--- src/rtl/uart_tx_port.sv ---
// Purpose     : CPU-mapped 8N1 serial transmitter with bit-7 strip and CR->CR LF expansion.
// Latency     : write at cycle N -> hold_full at N+1 -> start bit on uart_tx from N+2 (idle, CTS ready).
// Backpressure: one-byte hold register; writes while hold is full (and not draining) are dropped; CTS gates frame start.
//
// Ports:
//   clk14    14 MHz master clock
//   rst      synchronous reset, active high
//   enable   one-cycle access strobe (chip select qualified by cpu_clken)
//   w_en     write strobe, valid with enable
//   address  register select: 0 = data/busy, 1 = status
//   din      CPU write data
//   dout     CPU read data: addr0 {hold_full,7'b0}, addr1 {5'b0,cts_ok,tx_active,hold_full}
//   cts_n    host ready-to-receive, active low, asynchronous
//   uart_tx  serial line, registered, idle high
module uart_tx_port #(
    parameter int CLK_FREQ   = 14000000,
    parameter int BAUD       = 115200,
    parameter int DIVISOR    = (CLK_FREQ + BAUD / 2) / BAUD,
    parameter int STRIP_BIT7 = 1,
    parameter int CRLF       = 1
) (
    input  logic       clk14,
    input  logic       rst,
    input  logic       enable,
    input  logic       w_en,
    input  logic       address,
    input  logic [7:0] din,
    output logic [7:0] dout,
    input  logic       cts_n,
    output logic       uart_tx
);

    localparam int            CW        = $clog2(DIVISOR + 1);
    localparam logic [CW-1:0] BAUD_LAST = CW'(DIVISOR - 1);

    typedef enum logic [1:0] {
        IDLE,
        START,
        DATA,
        STOP
    } state_t;

    state_t        state, state_nxt;
    logic [CW-1:0] baud_cnt, baud_cnt_nxt;
    logic [2:0]    bit_cnt, bit_cnt_nxt;
    logic [7:0]    shift, shift_nxt;
    logic          lf_pending, lf_pending_nxt;
    logic          tx_nxt;
    logic          take_hold;
    logic          baud_done;

    logic [7:0]    hold;
    logic          hold_full;
    logic [7:0]    mapped;
    logic          wr_data;
    logic          wr_accept;

    logic          cts_meta, cts_sync;
    logic          cts_ok;
    logic          tx_active;

    assign cts_ok    = ~cts_sync;
    assign tx_active = (state != IDLE);
    assign baud_done = (baud_cnt == BAUD_LAST);

    assign mapped    = (STRIP_BIT7 != 0) ? {1'b0, din[6:0]} : din;
    assign wr_data   = enable & w_en & ~address;
    // A write landing in the same cycle the hold drains into the shifter refills it.
    assign wr_accept = wr_data & (~hold_full | take_hold);

    always_comb begin
        dout = 8'h00;
        if (address == 1'b0) begin
            dout = {hold_full, 7'b0};
        end else begin
            dout = {5'b0, cts_ok, tx_active, hold_full};
        end
    end

    // Next-state and next-output logic. uart_tx is registered, so tx_nxt is the
    // line level for the state being entered, not the current one.
    always_comb begin
        state_nxt      = state;
        baud_cnt_nxt   = baud_cnt + 1'b1;
        bit_cnt_nxt    = bit_cnt;
        shift_nxt      = shift;
        lf_pending_nxt = lf_pending;
        tx_nxt         = uart_tx;
        take_hold      = 1'b0;

        case (state)
            IDLE: begin
                baud_cnt_nxt = '0;
                bit_cnt_nxt  = '0;
                tx_nxt       = 1'b1;
                // Pending LF goes ahead of the hold so CR LF stays adjacent.
                if (cts_ok && lf_pending) begin
                    shift_nxt      = 8'h0A;
                    lf_pending_nxt = 1'b0;
                    state_nxt      = START;
                    tx_nxt         = 1'b0;
                end else if (cts_ok && hold_full) begin
                    shift_nxt      = hold;
                    take_hold      = 1'b1;
                    lf_pending_nxt = (CRLF != 0) && (hold == 8'h0D);
                    state_nxt      = START;
                    tx_nxt         = 1'b0;
                end
            end
            START: begin
                if (baud_done) begin
                    state_nxt    = DATA;
                    baud_cnt_nxt = '0;
                    bit_cnt_nxt  = '0;
                    tx_nxt       = shift[0];
                end
            end
            DATA: begin
                if (baud_done) begin
                    baud_cnt_nxt = '0;
                    if (bit_cnt == 3'd7) begin
                        state_nxt = STOP;
                        tx_nxt    = 1'b1;
                    end else begin
                        bit_cnt_nxt = bit_cnt + 3'd1;
                        shift_nxt   = {1'b0, shift[7:1]};
                        tx_nxt      = shift[1];
                    end
                end
            end
            STOP: begin
                tx_nxt = 1'b1;
                if (baud_done) begin
                    state_nxt    = IDLE;
                    baud_cnt_nxt = '0;
                end
            end
            default: begin
                state_nxt    = IDLE;
                baud_cnt_nxt = '0;
                tx_nxt       = 1'b1;
            end
        endcase
    end

    always_ff @(posedge clk14) begin
        if (rst) begin
            state      <= IDLE;
            baud_cnt   <= '0;
            bit_cnt    <= '0;
            shift      <= '0;
            lf_pending <= 1'b0;
            uart_tx    <= 1'b1;
            hold       <= '0;
            hold_full  <= 1'b0;
            // Synchroniser resets to "not ready" so nothing starts until CTS is seen.
            cts_meta   <= 1'b1;
            cts_sync   <= 1'b1;
        end else begin
            state      <= state_nxt;
            baud_cnt   <= baud_cnt_nxt;
            bit_cnt    <= bit_cnt_nxt;
            shift      <= shift_nxt;
            lf_pending <= lf_pending_nxt;
            uart_tx    <= tx_nxt;
            cts_meta   <= cts_n;
            cts_sync   <= cts_meta;
            if (wr_accept) begin
                hold      <= mapped;
                hold_full <= 1'b1;
            end else if (take_hold) begin
                hold_full <= 1'b0;
            end
        end
    end

endmodule

--- config.mk ---
export PLATFORM = asap7
export DESIGN_NAME = uart_tx_port
export DESIGN_NICKNAME = d
export VERILOG_FILES = /design/src/rtl/uart_tx_port.sv
export SDC_FILE = /design/constraint.sdc
export NUM_CORES = 1
export LEC_CHECK = 0
export BUFFER_PORTS_ARGS = -buffer_cell BUFx2_ASAP7_75t_R
export CAP_MARGIN = 10
export CORE_ASPECT_RATIO = 0.8
export CORE_MARGIN = 1.2
export CORE_UTILIZATION = 60
export CORNER = TC
export DETAILED_ROUTE_END_ITERATION = 8
export PLACE_DENSITY = 0.88
export REMOVE_ABC_BUFFERS = 1
export SLEW_MARGIN = 20
export SYNTH_ARGS = -nofsm -noshare
export SYNTH_HDL_FRONTEND = slang
export SYNTH_SLANG_ARGS = --single-unit
--- constraint.sdc ---
# times in ps, capacitances in fF
create_clock -name clk14 -period 480 [get_ports clk14]
set_input_delay 72 -clock clk14 [delete_from_list [all_inputs] [get_ports clk14]]
set_output_delay 72 -clock clk14 [all_outputs]
set_load 0.5 [all_outputs]
== Word level (Yosys, flattened, before mapping) ==
Cells that the tools add are included.

* Flip-flop bits (word level): 32
* Latch bits: 0
* Memory bits (writable): 0
* Memory bits (read-only): 0
* Input port bits: 14
* Memories: 0

* $add $sub $neg: 2
* $mul: 0
* Div/mod/pow operators: 0
* Order comparisons: 0
* Equality and inequality tests: 12
* Shift operators: 0
* Muxes and demuxes: 32
* Bitwise operators: 7
* Reduce and logical (&&, ||, !) cells: 14

{| class="wikitable"
|+ Operators by type and width
! operator !! number
|-
| $mux 8 || 5
|-
| $pmux 8 s2 || 1
|-
| $pmux 7 s2 || 1
|-
| $mux 1 || 12
|-
| $mux 2 || 6
|-
| $ne 2x2->1 const B || 5
|-
| $mux 3 || 3
|-
| $pmux 3 s3 || 1
|-
| $pmux 2 s4 || 1
|-
| $reduce_and 4->1 || 2
|-
| $reduce_bool 2->1 || 4
|-
| $add 7x1->7 const B || 1
|-
| $eq 7x4->1 const B || 1
|-
| $eq 7x7->1 const B || 1
|-
| $mux 7 || 1
|-
| $reduce_and 5->1 || 1
|-
| $eq 2x2->1 const B || 2
|-
| $pmux 1 s4 || 1
|-
| $reduce_and 2->1 || 2
|-
| $add 3x1->3 const B || 1
|-
| $and 1x1->1 || 3
|-
| $eq 3x3->1 const B || 1
|-
| $ne 3x3->1 const B || 1
|-
| $not 1->1 || 3
|-
| other kinds (6) || 7
|}

== Logic depth before layout (Yosys ltp) ==
Gate-level depths: netlist (run 1).

* Depth in word-level cells: 8
* Depth in mapped cells: 7
* Depth with buffers taken out: 5

== Least setup slack after synthesis (run 1) ==
Ideal clock, no wire load.

* Path type: register to register
* Start: register baud_cnt[4]
* End: register shift[5]
* Setup time: 20.1 ps
* Data arrival time: 252.4 ps
* Data required time: 459.9 ps
* Setup slack: 207.5 ps
* Stages on the path, launching flop included: 8
* Path through: DFFHQNx1 OR4x1 OR3x1 BUFx6f AO32x1 BUFx6f NAND2x1 OA211x2

* Cells in the longest elaborated chain, start to end: 3

{| class="wikitable"
|+ Ends and longest elaborated chain
! item !! line !! RTL
|-
| start, declared || 44 || <nowiki>logic [CW-1:0] baud_cnt, baud_cnt_nxt;</nowiki>
|-
| start signal, assigned || 161 || <nowiki>baud_cnt <= baud_cnt_nxt;</nowiki>
|-
| $eq 7x7->1 || 64 || <nowiki>assign baud_done = (baud_cnt == BAUD_LAST);</nowiki>
|-
| $ne 2x2->1 (no source line) || - ||
|-
| $reduce_and 4->1 (no source line) || - ||
|-
| end signal, assigned || 163 || <nowiki>shift <= shift_nxt;</nowiki>
|-
| end, declared || 46 || <nowiki>logic [7:0] shift, shift_nxt;</nowiki>
|}

No other way between the ends.
A chain may end at the register's enable or synchronous reset.

== Final worst setup path (run 1) ==
* Start: register baud_cnt[4]
* End: register shift[0]

The elaborated chain is that of the path after synthesis.

==> flow_metrics.env, run 1 <==
export IMPL_status="finished clean"
export IMPL_async_reset_ff_share_pct=0
export IMPL_cts_buffers=5
export IMPL_nNetsFinal=195
export IMPL_wl_m2_um=143
export IMPL_grt_usage_pct=6.72
export IMPL_fin_total_pwr_mw=0.158
export IMPL_area_delta_synth_final_pct=10.8
export IMPL_first_pass_iters=2
export IMPL_wl_m3_um=162
export IMPL_clockBufferDepth=2
export IMPL_initial_utilization_pct=64.0
export IMPL_yosysUniqueCellTypes=29
export IMPL_highest_layer="M5"
export IMPL_min_period_over_period_pct=65.2
export IMPL_relSlewSlack_pct=66.5
export IMPL_start_kind="flip-flop"
export IMPL_synthTopCellsByCount="DFFHQNx1 (31), NAND2x1 (21), INVx1 (13)"
export IMPL_synthTopCellsByArea="DFFHQNx1 (41%), NAND2x1 (8.3%), OA211x2 (6.3%)"
export IMPL_dr_total_vias=1493
export IMPL_drive_gt1_share_pct=31.9
export IMPL_multi_input_comb_area_um2=11.3
export IMPL_grt_pass1_vias=1384
export IMPL_grt_max_degree=17
export IMPL_period_needed_ps=313
export IMPL_cts_root_buf="BUFx2"
export IMPL_cp_max_fo=10
export IMPL_h_tree_depth=2
export IMPL_syn_area_um2=22.1
export IMPL_synth_most_common_cell="DFFHQNx1"
export IMPL_path_cells="OR4x1 -> OR3x1 -> AO32x1 -> NAND2x1 -> OA211x2"
export IMPL_synth_main_ff_cell="DFFHQNx1"
export IMPL_via_per_inst=6.79
export IMPL_rsz0062_at_grt="no"
export IMPL_dp_cells=212
export IMPL_drc=0
export IMPL_n_antenna_cell=0
export IMPL_final_max_slew_viol_count=0
export IMPL_synthesis_instances=167
export IMPL_grt_pass1_wl_um=612
export IMPL_rows=19
export IMPL_io_buffers=17
export IMPL_cts_tree="done"
export IMPL_worstPathRequired_ps=519
export IMPL_die_area_um2=72.0
export IMPL_ys_seq_area_share_pct=40.8
export IMPL_hp_class="input port to flip-flop"
export IMPL_cp_startpoint="baud_cnt[4]"
export IMPL_fin_tns_setup_ps=0
export IMPL_setup_viol=0
export IMPL_hold_depth=2
export IMPL_grt_overflow_total=0
export IMPL_ctsHoldBuffers=0
export IMPL_syn_area_per_cell_um2=0.133
export IMPL_place_congestion=0.477
export IMPL_cts_sinks=31
export IMPL_ys_warn_count=1
export IMPL_num_fill_cells=166
export IMPL_placed_area_um2=23.5
export IMPL_end_kind="flip-flop"
export IMPL_cts_resized=0
export IMPL_yosys_area_top_type_share_pct=40.8
export IMPL_m4WireLength_um=48
export IMPL_hold_viol_final=0
export IMPL_endpoint="shift[0]"
export IMPL_wirelength_um=366
export IMPL_whs_ps=36.7
export IMPL_post_dp_hpwl_um=275
export IMPL_max_stage_delay_ps=71
export IMPL_wl_per_cell_um=1.66
export IMPL_layout_area_seq_um2=9.04
export IMPL_ir_drop_uv=2160
export IMPL_arrival_ps=352
export IMPL_die_width_um=9.19
export IMPL_tightest_slew_ps=107
export IMPL_final_area_um2=24.5
export IMPL_final_antenna_net_count=0
export IMPL_path_class="flip-flop to flip-flop"
export IMPL_drt_iter0_drc=33
export IMPL_clock_latency_ps=53
export IMPL_core_area_um2=34.6
export IMPL_finalClockSkew_ps=5.27
export IMPL_reg2reg_from="baud_cnt[4]"
export IMPL_worst_r2r_endpoint="shift[0]"
export IMPL_p_leak_nw=22.2
export IMPL_layout_cells_non_filler=220
export IMPL_rr_worst_depth=5
export IMPL_yosys_area_top_type="DFFHQNx1"
export IMPL_rrSetupSlack_ps=167
export IMPL_drv_cap=0
export IMPL_io_pins=23
export IMPL_critPathSlowestCell="AO32x1"
export IMPL_die_y_um=7.83
export IMPL_clkSlewWorstSetupHoldPaths_ps=32
export IMPL_postCtsSetupBuffers=0
export IMPL_fmax_mhz=3190
export IMPL_power_density_mw_per_mm2=6420
export IMPL_synth_seq_cells=31
==> layer usage <==
| metal | track usage (%) | up-vias |
|---|---|---|
| M7 | 0 | - |
| M4 | 3.71 | 12 |
| M3 | 12.0 | 97 |
| M6 | 0 | 0 |
| M1 | - | 600 |
| M5 | 2.76 | 0 |
| M2 | 14.7 | 784 |
==> where the power goes <==
part	internal, mW	switching (mW)
Combinational	0.00462	0.00449
Clock	0.0419	0.0274
Sequential	0.0777	0.00143
==> how the worst min path moves through the flow <==
stage / start / endpoint / slack [ps]
floorplan: cts_meta / cts_sync / 46
global route: cts_n / cts_meta / 31
detailed placement: cts_meta / cts_sync / 48
finish: cts_n / cts_meta / 37
CTS: cts_n / cts_meta / 36
global placement: cts_meta / cts_sync / 46
==> critical path, delay by kind of cell (launching register included) <==
kind | cells | cell delay, ps
flops | 1 | 69
simple gates | 3 | 129
compound gates | 2 | 100
==> flip-flops by register name (all words and copies together), names as in the netlist <==
name / cells
hold: 7
state: 2
lf_pending: 1
uart_tx: 1
bit_cnt: 3
hold_full: 1
baud_cnt: 7
shift: 7
cts_meta: 1
cts_sync: 1
==> cells by family (layout without fill, tap and decap cells) <==
logic type / Yosys count / count (layout) / synth area share (%)
XOR/XNOR: 3 / 3 / 2.17
buffers and inverters: 26 / 38 / 7.83
flip-flops: 31 / 31 / 40.8
AND/OR/NAND/NOR: 66 / 66 / 28.0
AO/OA/AOI/OAI: 40 / 40 / 20.9
other: 1 / 4 / 0.197
==> stage by stage <==
| stage | util [%] | setup slack, ps |
|---|---|---|
| final | 70.9 | 167 |
| after global routing | 70.9 | 158 |
| after CTS | 70.9 | 170 |
| after detailed placement | 67.7 | 172 |
| after global placement | 67.7 | 178 |
| after floorplan | - | 194 |
==> cell type report <==
cell class,count,share of cell area [%]
multi-input cells,109,46.2
tie cells,4,0.713
repair buffers,17,5.05
clock buffers,8,4.40
flip-flops and latches,31,36.8
well taps,38,4.52
inverters,13,2.32
==> cells in the final DEF (no fill, tap or decap), types with 5 or more instances in the layout <==
cell,n
OA21x2,6
OR3x1,7
AND3x1,11
DFFHQNx1,31
BUFx2,23
AO21x1,8
OR4x1,5
AND2x2,8
NAND2x1,21
OA211x2,12
INVx1,13
OAI22x1,5
No activity file was read; power rests on OpenSTA's default activity.
==> inputs of run 2 (changes only) <==
CORE_UTILIZATION = 51   (was 60)
PLACE_DENSITY = 0.8   (was 0.88)
clock period = 278 ps   (was 480 ps; I/O delays follow)
==> run 2 against run 1 <==
Compared with the run above: sequential share of layout area is 1.7 points lower; routed wire length is 1.6% lower; global-route usage is 0.80 points lower; non-clock buffer count is 12 higher; design area is 4.8% higher; hold slack worse by 28 ps; clock skew is 0.89 ps lower; worst setup slack worse by 160 ps; final cell count is 7.3% higher; die area is 12% higher; critical path depth stayed put; fmax is 17% higher; critical path type unchanged; critical endpoint is now shift[3]; largest cell class unchanged; highest routed layer unchanged.
==> flow_metrics.env, run 2 (synthesized netlist as in run 1, its figures left out) <==
export IMPL_p_int_mw=0.215
export IMPL_grt_pass1_vias=1497
export IMPL_grt_busiest_layer="M2"
export IMPL_period_needed_ps=268
export IMPL_h_tree_depth=2
export IMPL_die_width_um=9.77
export IMPL_die_area_um2=81.0
export IMPL_grt_usage_pct=5.91
export IMPL_nNetsFinal=207
export IMPL_final_area_um2=25.7
export IMPL_initial_utilization_pct=53.6
export IMPL_final_antenna_net_count=0
export IMPL_mostFrequentLayoutCells="DFFHQNx1 (31), BUFx2 (23), NAND2x1 (21)"
export IMPL_wirelength_um=360
export IMPL_drive_gt1_share_pct=36.1
export IMPL_switching_share_pct=20.9
export IMPL_grtUsagem3_pct=10.6
export IMPL_place_congestion=0.479
export IMPL_p_comb_share_pct=5.9
export IMPL_clock_latency_ps=51
export IMPL_whs_ps=8.96
export IMPL_clockBufferDepth=2
export IMPL_cp_max_fo=10
export IMPL_worstPathRequired_ps=315
export IMPL_post_route_util_pct=62.2
export IMPL_cts_sinks=31
export IMPL_relSlewSlack_pct=72.4
export IMPL_drt_iter0_drc=27
export IMPL_ir_drop_uv=3790
export IMPL_status="finished clean"
export IMPL_post_dp_hpwl_um=280
export IMPL_postCtsSetupBuffers=0
export IMPL_finalClockSkew_ps=4.38
export IMPL_rows=21
export IMPL_drc=0
export IMPL_pwr_share_seq_pct=50.3
export IMPL_grt_use_m2_pct=13.4
export IMPL_io_buffers=17
export IMPL_wl_per_cell_um=1.53
export IMPL_place_ws_ps=14.8
export IMPL_fin_total_pwr_mw=0.272
export IMPL_io_pins=23
export IMPL_arrival_ps=305
export IMPL_via_per_inst=6.35
export IMPL_fmax_mhz=3740
export IMPL_area_delta_synth_final_pct=16.1
export IMPL_ctsHoldBuffers=0
export IMPL_end_kind="flip-flop"
export IMPL_die_y_um=8.29
export IMPL_dr_total_vias=1499
export IMPL_hold_viol_final=0
export IMPL_power_frac_clock_pct=43.7
export IMPL_mostFrequentLayoutCell="DFFHQNx1"
export IMPL_n_antenna_cell=0
export IMPL_rsz0062_at_grt="no"
export IMPL_finalWorstSetupSlack_ps=10.4
export IMPL_setup_viol=0
export IMPL_final_max_slew_viol_count=0
export IMPL_grt_max_degree=16
export IMPL_p_leak_nw=24.6
export IMPL_first_pass_iters=3
export IMPL_power_density_mw_per_mm2=10600
export IMPL_cts_buffers=5
export IMPL_cts_tree="done"
export IMPL_min_period_over_period_pct=96.2
export IMPL_placed_area_um2=24.6
export IMPL_grt_pass1_wl_um=627
export IMPL_grt_overflow_total=0
export IMPL_hp_class="input port to flip-flop"
export IMPL_biggestRegsByFlops="baud_cnt (7), hold (7), shift (7)"
export IMPL_cts_resized=0
export IMPL_core_area_um2=41.3
export IMPL_drv_cap=0
export IMPL_m4_usage_pct=2.75
export IMPL_tightest_slew_ps=88.3
export IMPL_path_class="flip-flop to flip-flop"
export IMPL_clkSlewWorstSetupHoldPaths_ps=31
export IMPL_switchingPower_mw=0.0567
export IMPL_cts_root_buf="BUFx2"
export IMPL_start_kind="flip-flop"
[run 2: changes by cell type in the layout (fill, tap and decap cells not counted)]
cell,delta
BUFx3,+12
[run 2: final timing paths]
path / from / to / slack [ps] / depth (start not counted)
worst max-delay path: baud_cnt[4] / shift[3] / 10 / 5
worst min-delay path: cts_n / cts_meta / 9 / 2
worst max register to register: baud_cnt[4] / shift[3] / 10 / 5
worst min register to register: cts_meta / cts_sync / 45 / 1
[run 2: stage by stage]
step	TNS, ps	cells
finish	0	236
global route	0	236
CTS	0	236
detailed placement	0	228
global placement	0	228
floorplan	-39.3	157
[run 2: power groups by stage]
stage	Combinational [mW]	Clock [mW]	Sequential [mW]
after floorplan	0.0102	0	0.142
after global placement	0.0157	0	0.142
after detailed placement	0.0161	0	0.142
after CTS	0.0161	0.119	0.137
after global routing	0.0172	0.123	0.137
final	0.0161	0.119	0.137
[run 2: area by class of cell]
type | count | area [um^2]
fill | 188 | 15.6
multi-input combinational | 109 | 11.3
sequential | 31 | 9.04
timing repair buffer | 29 | 2.29
tap | 42 | 1.22
clock buffer | 8 | 1.08
inverter | 13 | 0.569
tie | 4 | 0.175
[run 2: layer usage]
metal	up-vias	routed length (um)
M1	624	-
M2	772	147
M3	88	158
M4	15	42
M5	0	11
M6	0	0
M7	-	0
[run 2: critical path, stage by stage (launching register included)]
cell and delay [ps]:
DFFHQNx1 59, OR4x1 47, OR3x1 35, AO32x1 62, AO21x1 36, AOI21x1 14
